**src/rtl/vga_ctrl.sv**
```systemverilog
// 640x480@60 VGA timing generator: free-running beam counters, sync decode, and a
// pixel request port that runs one clock ahead of the visible beam.
module vga_ctrl #(
  parameter int H_SYNC   = 96,
  parameter int H_BACK   = 48,
  parameter int H_ACTIVE = 640,
  parameter int H_FRONT  = 16,
  parameter int V_SYNC   = 2,
  parameter int V_BACK   = 33,
  parameter int V_ACTIVE = 480,
  parameter int V_FRONT  = 10
) (
  input  logic        clk,
  input  logic        rst,
  input  logic [15:0] pix_data,
  output logic [9:0]  pix_x,
  output logic [9:0]  pix_y,
  output logic        hsync,
  output logic        vsync,
  output logic [15:0] rgb,
  output logic        rgb_valid,
  output logic        frame_start
);

  localparam int H_TOTAL = H_SYNC + H_BACK + H_ACTIVE + H_FRONT;
  localparam int V_TOTAL = V_SYNC + V_BACK + V_ACTIVE + V_FRONT;
  localparam int HA0     = H_SYNC + H_BACK;
  localparam int VA0     = V_SYNC + V_BACK;

  localparam logic [9:0] H_LAST    = 10'(H_TOTAL - 1);
  localparam logic [9:0] V_LAST    = 10'(V_TOTAL - 1);
  localparam logic [9:0] H_SYNC_W  = 10'(H_SYNC);
  localparam logic [9:0] V_SYNC_W  = 10'(V_SYNC);
  localparam logic [9:0] HA_FIRST  = 10'(HA0);
  localparam logic [9:0] HA_LAST   = 10'(HA0 + H_ACTIVE - 1);
  localparam logic [9:0] REQ_FIRST = 10'(HA0 - 1);
  localparam logic [9:0] REQ_LAST  = 10'(HA0 + H_ACTIVE - 2);
  localparam logic [9:0] VA_FIRST  = 10'(VA0);
  localparam logic [9:0] VA_LAST   = 10'(VA0 + V_ACTIVE - 1);
  localparam logic [9:0] NO_REQ    = 10'h3FF;

  logic [9:0] h_cnt;
  logic [9:0] v_cnt;
  logic       h_active;
  logic       h_req;
  logic       v_active;
  logic       pix_req;

  // Reset takes priority over the end-of-frame wrap so a restart always begins at 0,0.
  always_ff @(posedge clk) begin
    if (rst) begin
      h_cnt <= '0;
      v_cnt <= '0;
    end else if (h_cnt == H_LAST) begin
      h_cnt <= '0;
      v_cnt <= (v_cnt == V_LAST) ? 10'd0 : v_cnt + 10'd1;
    end else begin
      h_cnt <= h_cnt + 10'd1;
    end
  end

  // The request window is the active window shifted one clock earlier, matching
  // the single register stage inside the image generator.
  always_comb begin
    h_active = (h_cnt >= HA_FIRST) && (h_cnt <= HA_LAST);
    h_req    = (h_cnt >= REQ_FIRST) && (h_cnt <= REQ_LAST);
    v_active = (v_cnt >= VA_FIRST) && (v_cnt <= VA_LAST);
    pix_req  = h_req && v_active;

    hsync       = (h_cnt >= H_SYNC_W);
    vsync       = (v_cnt >= V_SYNC_W);
    rgb_valid   = h_active && v_active;
    frame_start = (h_cnt == 10'd0) && (v_cnt == 10'd0);
    pix_x       = pix_req ? (h_cnt - REQ_FIRST) : NO_REQ;
    pix_y       = pix_req ? (v_cnt - VA_FIRST) : NO_REQ;
    rgb         = rgb_valid ? pix_data : 16'h0000;
  end

endmodule

```
**config.mk**
```make
export PLATFORM = ihp-sg13g2
export DESIGN_NAME = vga_ctrl
export DESIGN_NICKNAME = d
export VERILOG_FILES = /design/src/rtl/vga_ctrl.sv
export SDC_FILE = /design/constraint.sdc
export NUM_CORES = 1
export LEC_CHECK = 0
export BUFFER_PORTS_ARGS = -buffer_cell sg13g2_buf_2
export CORE_MARGIN = 20
export CORE_UTILIZATION = 30
export CTS_CLUSTER_SIZE = 7
export DETAILED_ROUTE_END_ITERATION = 10
export GPL_ROUTABILITY_DRIVEN = 0
export SYNTH_ARGS = -nofsm -noshare
export SYNTH_HDL_FRONTEND = slang
export SYNTH_SLANG_ARGS = --single-unit
```
**constraint.sdc**
```tcl
create_clock -name clk -period 1.7 [get_ports clk]
set_input_delay 0.255 -clock clk [delete_from_list [all_inputs] [get_ports clk]]
set_output_delay 0.255 -clock clk [all_outputs]
set_load 0.01 [all_outputs]
```
==> reports/qor.csv, run 1 <==
stage;metric;value;unit
grt;gr usage total;0.04665;
sta;final setup vio count;0;
synth;Distinct cells, synth;33;
cts;clk buf depth;2;
floorplan;die area;18450;sq um
detailed_routing;first drt pass iteration count;4;
power;maximum VDD drop;2.028;mV
cts;H-tree levels;2;
placement;hpwl dp;5155;um
setup_path;WS Path Type;reg -> out;
detailed_routing;Residual DRC;0;
cts;CTS sink count;20;
floorplan;well tap count;0;
floorplan;die width;135.8;um
cts;CTS root buf;buf_4;
floorplan;Starting Density;0.3178;
layout;Ant. Diodes;0;
cts;CTS clk-pin slew, worst paths;0.04;ns
sta;WHS;0.2055;ns
detailed_routing;Via density;5.265;
grt;GRT overflow;0;
floorplan;chip height;135.8;um
sta;max-fanout violation count;0;
synth;Yosys top cell by area;dfrbpq_1;
grt;vias in the first global route;1544;
layout;share of cells above drive strength 1;0.2753;
grt;global-route wire length before repair;9604;um
job;max_cap viols;0;
layout;nets@finish;307;
sta;Max-slew headroom;0.9062;
setup_path;critical path required time;1.44;ns
detailed_routing;Metal2 WL;2943;um
sta;Slew Viols, Final;0;
detailed_routing;detailed-route via count;1511;
run_status;status;completed;
synth;ranking of synthesized cells by area;dfrbpq_1, and2_1, nor2_1;
detailed_routing;Initial DRC Count;78;
setup_path;Worst Setup End Kind;output pin;
synth;syn_area_per_cell;14.20;sq um
sta;final period utilization;0.9549;
placement;placed cells;275;
synth;cells after synthesis;194;
floorplan;core region area;8666;sq um
detailed_routing;Metal3 WL;3276;um
synth;register area share after synthesis;0.3557;
detailed_routing;wire length per cell;22.06;um
grt;pin count of the biggest net entering global routing;9;
sta;fin crit period;1.623;ns
layout;Area growth syn-to-layout;27.47;%
sta;Worst-Margin Slew;0.2351;ns
synth;Seq cells post-synth;20;
setup_path;Critical Path Start Type;register;
synth;top-area cell type share of the netlist area;0.3557;
min_path;HP Class;in -> reg;
synth;Most used DFF post-synth;dfrbpq_1;
sta;clk_skew;0.003397;ns
cts;cts hold-fix bufs;0;
cts;TritonCTS clock tree;built;
sta;maximum clock rate;616.0;MHz
detailed_routing;final wirelength;6330;um
synth;cell with the most instances after synthesis;nor2_1;
power;Pwr Density;256.5;nW/um^2
cts;Num CTS Buffers;5;
grt;initial antenna violation count;0;
layout;fin cells;287;
layout;fillcell total;583;
floorplan;IO Pins;58;
synth;Mapped Area;2754;sq um
synth;Post-synth top cells;nor2_1, and2_1, dfrbpq_1, nand2_1, xor2_1;
sta;RSZ-0062 raised after global routing;true;
detailed_routing;Antenna Violating Nets Remaining;0;
floorplan;Site Rows;24;
synth;synth warn;1;
placement;I/O Buffers;57;
cts;clock latency on the worst-skew pair;0.19;ns
power;P_leak;331.7;nW
detailed_routing;Metal4 Wirelength;109;um
setup_path;CP Max Fanout;8;
sta;Hold Fails Final Rpt;0;
setup_path;Critical Path AT;1.37;ns
registers in the layout, summed over array words and instances (netlist names):
name and cells:
h_cnt 10, v_cnt 10
power breakdown:
part / internal [W] / switching (W)
registers: 0.000643 / 0.00000289
clock network: 0.000108 / 0.000104
logic: 0.0000203 / 0.0000213
kinds of logic after synthesis:
group | count (synthesis) | synth area share
AND/OR/NAND/NOR | 116 | 0.3860
other | 1 | 0.002635
XOR/XNOR | 23 | 0.1212
buffers and inverters | 18 | 0.07246
flip-flops | 20 | 0.3557
AO/OA/AOI/OAI | 16 | 0.06191
per-layer routing:
layer | vias to the layer above | part of all wire | GRT usage
Metal2 | 661 | 0.46 | 0.1087
Metal5 | - | 0 | 0
Metal1 | 826 | - | -
Metal4 | 0 | 0.017 | 0
Metal3 | 24 | 0.52 | 0.08091
critical path, cell delays in order (launching register included):
cell      delay, ns
dfrbpq_2       0.20
nor3_2         0.15
nand2b_2       0.13
or2_1          0.14
a221oi_1       0.19
buf_2          0.18
nand3_1        0.10
buf_2          0.11
cell type report:
type	instances	area, sq um	share of cell area
Inverter	5	27.22	0.007752
Clock buffer	5	72.58	0.02067
Multi-Input combinational cell	155	1568	0.4465
Tie cell	20	145.2	0.04134
Sequential cell	20	990.7	0.2822
Timing Repair Buffer	82	707.6	0.2016
metrics by stage:
stage          instance area [sq um]  total power, W  setup WS, ns    util  TNS (ns)
3_5_place_dp                    3369       0.0006920        0.1352  0.3888         0
5_1_grt                         3511       0.0009298      -0.03465  0.4052  -0.09222
4_1_cts                         3469       0.0009047      0.005763  0.4003         0
2_1_floorplan                   2892       0.0006713        0.3239       -         0
6_report                        3511       0.0009004       0.07673  0.4052         0
3_3_place_gp                    3369       0.0006911        0.1818  0.3888         0
worst paths after layout:
path         cells after the start       end     start  slack [ns]
min reg2reg                      2  v_cnt[9]  v_cnt[9]        0.37
max                              7  pix_y[3]  h_cnt[4]        0.08
max reg2reg                      6  v_cnt[2]  h_cnt[7]        0.33
min                              2  h_cnt[6]       rst        0.21
cell usage in the layout (no fill, tap or decap):
master | netlist | layout
nor4_1 | 3 | 3
buf_4 | 3 | 5
a22oi_1 | 1 | 1
and4_1 | 3 | 3
nand2b_1 | 8 | 8
nor2b_1 | 2 | 2
dfrbpq_1 | 20 | 14
nor3_1 | 5 | 5
or4_1 | 1 | 1
nand2_1 | 20 | 20
nand2b_2 | 1 | 1
dfrbpq_2 | 0 | 6
nand3b_1 | 2 | 2
a221oi_1 | 2 | 2
a21o_1 | 2 | 2
or2_1 | 2 | 2
nand3_1 | 10 | 10
buf_2 | 4 | 62
o21ai_1 | 6 | 6
inv_1 | 5 | 5
xor2_1 | 12 | 12
a21oi_2 | 1 | 1
nor4_2 | 2 | 2
nor2_1 | 25 | 25
xnor2_1 | 11 | 11
and2_1 | 22 | 22
or2_2 | 1 | 1
nor3_2 | 1 | 1
or3_1 | 2 | 2
nand4_1 | 6 | 6
buf_1 | 3 | 20
a21oi_1 | 4 | 4
tiehi | 1 | 20
repair_timing:
action | 4_1_cts | 5_1_grt
gates resized for setup | 3 | 7
gates cloned | 0 | 0
setup buffers | 3 | 5
pin swaps | 1 | 9
setup endpoints to repair | 29 | 34
(Power assumes the default switching activity.)
==> run 2, diff against run 1 <==
--- a/config.mk
+++ b/config.mk
@@ -11,6 +11,7 @@
 export CTS_CLUSTER_SIZE = 7
 export DETAILED_ROUTE_END_ITERATION = 10
 export GPL_ROUTABILITY_DRIVEN = 0
+export SETUP_SLACK_MARGIN = 0.4
 export SYNTH_ARGS = -nofsm -noshare
 export SYNTH_HDL_FRONTEND = slang
 export SYNTH_SLANG_ARGS = --single-unit
==> run 2 against run 1 <==
  * Final cell count up 7.3%
  * Fmax up 1.7%
  * Clock-buffer cell count up 3
  * Setup slack better by 0.027 ns
  * Largest power group unchanged
  * Clock power up 14%
  * Global-route usage up 0.14 points
  * Highest routed layer unchanged
  * Utilization up 3.9 points
  * Sequential share of layout area down 2.2 points
==> reports/qor.csv, run 2 (synthesized netlist as in run 1, its figures left out) <==
stage;metric;value;unit;change
placement;placed cells;275;;unchanged
detailed_routing;Via density;5.039;;was 5.265
cts;CTS root buf;buf_4;;unchanged
detailed_routing;final wirelength;6541;um;was 6330 um
grt;GRT overflow;0;;unchanged
cts;clk buf depth;2;;unchanged
cts;Num CTS Buffers;5;;unchanged
power;P_leak;316.1;nW;was 331.7 nW
layout;most common cell after layout, fill and taps aside;buf_2;;unchanged
detailed_routing;Residual DRC;0;;unchanged
floorplan;Starting Density;0.3178;;unchanged
grt;initial antenna violation count;0;;unchanged
sta;Slew Viols, Final;0;;unchanged
grt;global-route wire length before repair;9734;um;was 9604 um
cts;CTS clk-pin slew, worst paths;0.04;ns;about the same
sta;WHS;0.2316;ns;was 0.2055 ns
setup_path;Critical Path Start Type;register;;unchanged
layout;fillcell total;566;;was 583
setup_path;WS Path Type;reg -> out;;unchanged
floorplan;IO Pins;58;;unchanged
sta;PnR worst setup slack;0.1038;ns;was 0.07673 ns
floorplan;die area;18450;sq um;unchanged
detailed_routing;first drt pass iteration count;4;;unchanged
placement;Post-Place Cell Area;3377;sq um;was 3369 sq um
power;Pwr Density;243.0;nW/um^2;was 256.5 nW/um^2
cts;clock latency on the worst-skew pair;0.20;ns;was 0.19 ns
setup_path;CP Max Fanout;7;;was 8
detailed_routing;wire length per cell;21.24;um;was 22.06 um
grt;pin count of the biggest net entering global routing;9;;unchanged
power;maximum VDD drop;2.488;mV;was 2.028 mV
detailed_routing;Antenna Violating Nets Remaining;0;;unchanged
job;max_cap viols;0;;unchanged
detailed_routing;detailed-route via count;1552;;was 1511
run_status;status;completed;;unchanged
cts;CTS sink count;20;;unchanged
sta;max-fanout violation count;0;;unchanged
cts;TritonCTS clock tree;built;;unchanged
floorplan;well tap count;0;;unchanged
sta;setup TNS;0;ns;unchanged
placement;pre-CTS WS;0.1179;ns;was 0.1352 ns
setup_path;Critical Path AT;1.34;ns;was 1.37 ns
layout;most frequent cells in the layout;buf_2, buf_1, nor2_1, and2_1, tiehi;;was buf_2, nor2_1, and2_1
grt;gr usage total;0.04806;;was 0.04665
floorplan;core region area;8666;sq um;unchanged
sta;maximum clock rate;626.5;MHz;was 616.0 MHz
floorplan;Site Rows;24;;unchanged
sta;Worst-Margin Slew;0.2294;ns;was 0.2351 ns
setup_path;critical path required time;1.44;ns;about the same
grt;vias in the first global route;1617;;was 1544
placement;hpwl dp;5025;um;was 5155 um
sta;final setup vio count;0;;unchanged
layout;design area;3845;sq um;was 3511 sq um
floorplan;die width;135.8;um;unchanged
layout;fin cells;308;;was 287
layout;nets@finish;325;;was 307
sta;clk_skew;0.002247;ns;was 0.003397 ns
layout;Largest regs;h_cnt x10, v_cnt x10;;unchanged
layout;Ant. Diodes;0;;unchanged
sta;Hold Fails Final Rpt;0;;unchanged
floorplan;chip height;135.8;um;unchanged
min_path;HP Class;in -> reg;;unchanged
setup_path;Worst Setup End Kind;output pin;;unchanged
detailed_routing;Initial DRC Count;44;;was 78
sta;RSZ-0062 raised after global routing;true;;unchanged
layout;Area growth syn-to-layout;39.59;%;was 27.47%
sta;Max-slew headroom;0.9085;;was 0.9062
placement;I/O Buffers;57;;unchanged
cts;cts hold-fix bufs;0;;unchanged
sta;final period utilization;0.9390;;was 0.9549
setup_path;R2R Setup Slk;0.49;ns;was 0.33 ns
cts;H-tree levels;2;;unchanged
layout;share of cells above drive strength 1;0.3377;;was 0.2753
sta;fin crit period;1.596;ns;was 1.623 ns
[run 2: cell count changes in the layout (fill, tap and decap cells not counted), moves of 2 or more]
cell / previous run / this run
buf_1: 20 / 33
nand2_1: 20 / 12
nand2_2: 0 / 8
buf_8: 0 / 7
dfrbpq_1: 14 / 8
dfrbpq_2: 6 / 12
buf_4: 5 / 7
[run 2: worst paths after layout]
check                               from       end  depth (start not counted)
worst max-delay path            h_cnt[0]  pix_y[3]                          8
worst min-delay path                 rst  v_cnt[4]                          2
worst max register to register  h_cnt[5]  v_cnt[4]                          7
worst min register to register  v_cnt[9]  v_cnt[9]                          2
[run 2: timing repair]
| item | in CTS | in global routing |
|---|---|---|
| setup buffers | 18 | 7 |
| endpoints found under the setup margin | 46 | 43 |
| pin swaps | 18 | 8 |
| gates resized for setup | 19 | 17 |
[run 2: critical path: stages, from the launching register on]
cell	delay, ns
dfrbpq_2	0.19
and4_1	0.19
nand2b_2	0.12
a21oi_2	0.06
a221oi_1	0.15
buf_2	0.15
buf_8	0.10
nand3_1	0.08
buf_2	0.10
[run 2: per-stage QoR]
step / util / power (W)
CTS: 0.4238 / 0.0009443
global placement: 0.3897 / 0.0006925
floorplan: - / 0.0006733
detailed placement: 0.3897 / 0.0006930
global route: 0.4437 / 0.0009668
finish: 0.4437 / 0.0009341
[run 2: per-layer routing]
layer	vias to the layer above	routed length, um	global-route usage
Metal1	867	-	-
Metal2	670	3045	0.1069
Metal3	15	3406	0.08720
Metal4	0	89	0
Metal5	-	0	0
[run 2: power breakdown]
part | internal [W] | switching, W
clock network | 0.000128 | 0.000115
registers | 0.000644 | 0.00000168
logic | 0.0000218 | 0.0000232
total | 0.000794 | 0.000140
[run 2: area by class of cell]
class | instances | area, sq um | area share
Timing Repair Buffer | 100 | 965.3 | 0.2511
Clock buffer | 8 | 94.35 | 0.02454
Inverter | 5 | 29.03 | 0.007551
Sequential cell | 20 | 1002 | 0.2605
Tie cell | 20 | 145.2 | 0.03775
Multi-Input combinational cell | 155 | 1609 | 0.4186
==> run 3, diff against run 2 <==
==> constraint.sdc (replaced) <==
create_clock -name clk -period 1.7 [get_ports clk]
set_input_delay 0.51 -clock clk [delete_from_list [all_inputs] [get_ports clk]]
set_output_delay 0.51 -clock clk [all_outputs]
set_load 0.01 [all_outputs]
==> run 3 against run 2 <==
  * The run now ends with negative setup slack unresolved
  * Critical endpoint is now pix_x[4]
  * Clock-buffer cell count is the same
  * Utilization grew 0.48 points
  * Highest routed layer unchanged
  * Fmax shrank 15%
  * Via count grew 5.8%
  * Clock power is essentially flat
  * Sequential share of layout area shrank 0.28 points
==> reports/qor.csv, run 3 (synthesized netlist as in run 1, its figures left out) <==
stage;metric;value;unit;change
power;clock power share;0.258;;was 0.260
setup_path;reg2reg start;v_cnt[5];;was h_cnt[5]
layout;Area growth syn-to-layout;41.11;%;was 39.59%
min_path;hold depth;2;;unchanged
sta;max-fanout violation count;0;;unchanged
grt;global-route wire length before repair;9972;um;was 9734 um
detailed_routing;first drt pass iteration count;4;;unchanged
sta;Slew Viols, Final;0;;unchanged
floorplan;die area;18450;sq um;unchanged
sta;final setup vio count;38;;was 0
detailed_routing;wire length per cell;22.30;um;was 21.24 um
setup_path;Critical-path top delay cell;dfrbpq_2;;unchanged
detailed_routing;Metal3 WL;3193;um;was 3406 um
setup_path;r2r endpoint;v_cnt[2];;was v_cnt[4]
cts;clock latency on the worst-skew pair;0.19;ns;was 0.20 ns
power;Pwr Density;239.5;nW/um^2;was 243.0 nW/um^2
cts;CTS root buf;buf_4;;unchanged
power;NetSw;0.0001387;W;was 0.0001399 W
placement;I/O Buffers;57;;unchanged
grt;vias in the first global route;1547;;was 1617
cts;H-tree levels;2;;unchanged
layout;nets@finish;329;;was 325
setup_path;Critical Path Start Type;register;;unchanged
placement;hpwl dp;5339;um;was 5025 um
detailed_routing;final wirelength;6958;um;was 6541 um
power;total power;0.0009308;W;was 0.0009341 W
run_status;status;finished with violations;;was completed
detailed_routing;detailed-route via count;1642;;was 1552
power;maximum VDD drop;2.806;mV;was 2.488 mV
grt;gr usage total;0.04884;;was 0.04806
run_status;failing checks;negative setup slack;;
layout;share of cells above drive strength 1;0.3462;;was 0.3377
setup_path;R2R depth;9;;was 7
detailed_routing;Via density;5.263;;was 5.039
setup_path;WS Path Type;reg -> out;;unchanged
power;P_leak;314.2;nW;was 316.1 nW
cts;clk buf depth;2;;unchanged
cts;TritonCTS clock tree;built;;unchanged
grt;pin count of the biggest net entering global routing;9;;unchanged
sta;setup TNS;-4.587;ns;was 0 ns
setup_path;Critical Path AT;1.36;ns;was 1.34 ns
power;P_int;0.0007917;W;was 0.0007939 W
cts;Num CTS Buffers;5;;unchanged
layout;final core utilization;0.4485;;was 0.4437
detailed_routing;Antenna Violating Nets Remaining;0;;unchanged
grt;initial antenna violation count;0;;unchanged
setup_path;R2R Setup Slk;0.46;ns;was 0.49 ns
sta;clk_skew;0.007359;ns;was 0.002247 ns
setup_path;CP Max Fanout;6;;was 7
power;sequential share of power;0.696;;was 0.691
floorplan;Starting Density;0.3178;;unchanged
min_path;HP Class;reg -> reg;;was in -> reg
sta;final period utilization;1.102;;was 0.9390
cts;cts hold-fix bufs;0;;unchanged
detailed_routing;Initial DRC Count;72;;was 44
layout;most common cell after layout, fill and taps aside;buf_2;;unchanged
floorplan;die width;135.8;um;unchanged
floorplan;well tap count;0;;unchanged
floorplan;chip height;135.8;um;unchanged
job;max_cap viols;0;;unchanged
min_path;Hold Path Sink;v_cnt[6];;was v_cnt[4]
detailed_routing;Residual DRC;0;;unchanged
sta;fin crit period;1.873;ns;was 1.596 ns
power;combinational power share;0.046;;was 0.048
sta;Max-slew headroom;0.9183;;was 0.9085
sta;maximum clock rate;533.9;MHz;was 626.5 MHz
setup_path;critical path required time;1.19;ns;was 1.44 ns
cts;CTS clk-pin slew, worst paths;0.04;ns;about the same
detailed_routing;Metal4 Wirelength;127;um;was 89 um
sta;PnR worst setup slack;-0.1729;ns;was 0.1038 ns
layout;fillcell total;562;;was 566
sta;Worst-Margin Slew;0.2048;ns;was 0.2294 ns
setup_path;Worst Setup End Kind;output pin;;unchanged
sta;RSZ-0062 raised after global routing;true;;unchanged
layout;Largest regs;h_cnt x10, v_cnt x10;;unchanged
layout;Ant. Diodes;0;;unchanged
min_path;startpoint of the worst hold path;v_cnt[6];;was rst
detailed_routing;Metal2 WL;3637;um;was 3045 um
floorplan;core region area;8666;sq um;unchanged
layout;most frequent cells in the layout;buf_2, buf_1, nor2_1, and2_1, tiehi;;unchanged
setup_path;CP most frequent cell;buf_2;;unchanged
setup_path;CP peak stage delay;0.21;ns;was 0.19 ns
floorplan;Site Rows;24;;unchanged
cts;CTS sink count;20;;unchanged
grt;GRT overflow;0;;unchanged
power;Switching Fraction;0.1490;;was 0.1498
setup_path;Cell Chain, Critical Path;and4_1 -> nand2b_2 -> a21oi_2 -> a221oi_1 -> buf_2 -> buf_8 -> nand2b_1 -> buf_2;;was and4_1 -> nand2b_2 -> a21oi_2 -> a221oi_1 -> buf_2 -> buf_8 -> nand3_1 -> buf_2
floorplan;IO Pins;58;;unchanged
sta;Hold Fails Final Rpt;0;;unchanged
## run 3: cell types whose count changed in the layout (fill, tap and decap cells not counted), moves of 2 or more
cell,delta
nor2_2,+2
nor2_1,-2
nand2_2,-4
nand2_1,+4
buf_2,+5
## run 3: timing repair
action / in CTS / in global routing
gates resized for setup: 16 / 21
setup buffers: 8 / 10
endpoints found under the setup margin: 50 / 47
pin swaps: 6 / 5
## run 3: power groups by stage
stage               logic [W]  registers [W]  clock network [W]
floorplan           0.0000195       0.000655                  0
detailed placement  0.0000401       0.000655                  0
CTS                 0.0000411       0.000647           0.000245
global placement    0.0000394       0.000654                  0
global route        0.0000468       0.000647           0.000261
finish              0.0000425       0.000648           0.000241
## run 3: worst max path at each step
stage / end / startpoint
detailed placement: pix_x[4] / v_cnt[6]
finish: pix_x[4] / h_cnt[2]
floorplan: pix_y[1] / h_cnt[3]
global route: pix_x[4] / h_cnt[2]
global placement: pix_y[1] / v_cnt[6]
CTS: pix_x[4] / v_cnt[7]
## run 3: layout make-up
cell class | count | area [sq um] | share of cell area
Timing Repair Buffer | 104 | 996.1 | 0.2563
Tie cell | 20 | 145.2 | 0.03735
Inverter | 5 | 27.22 | 0.007003
Sequential cell | 20 | 1002 | 0.2577
Clock buffer | 8 | 94.35 | 0.02428
Multi-Input combinational cell | 155 | 1622 | 0.4174
## run 3: critical path: cells and delay by family, from the launching register on
kind / cells / cell delay [ns]
simple gates: 3 / 0.36
flops: 1 / 0.21
buf+inv: 3 / 0.36
compound gates: 2 / 0.26
## run 3: stage by stage
stage               worst slack [ns]  hold slack, ns  cell area (sq um)  std cells
global route                 -0.2551          0.3972               3886        312
global placement             0.05660          0.3545               3482        286
finish                       -0.1729          0.3625               3886        312
floorplan                     0.1260          0.2710               2923        213
CTS                          -0.1470          0.3616               3714        302
detailed placement           0.01899          0.3585               3482        286
## run 3: layer usage
metal   part of all wire  up-vias  track usage
Metal3              0.46       29      0.07836
Metal1                 -      874            -
Metal4             0.018        0            0
Metal2              0.52      739       0.1222
Metal5                 0        -            0
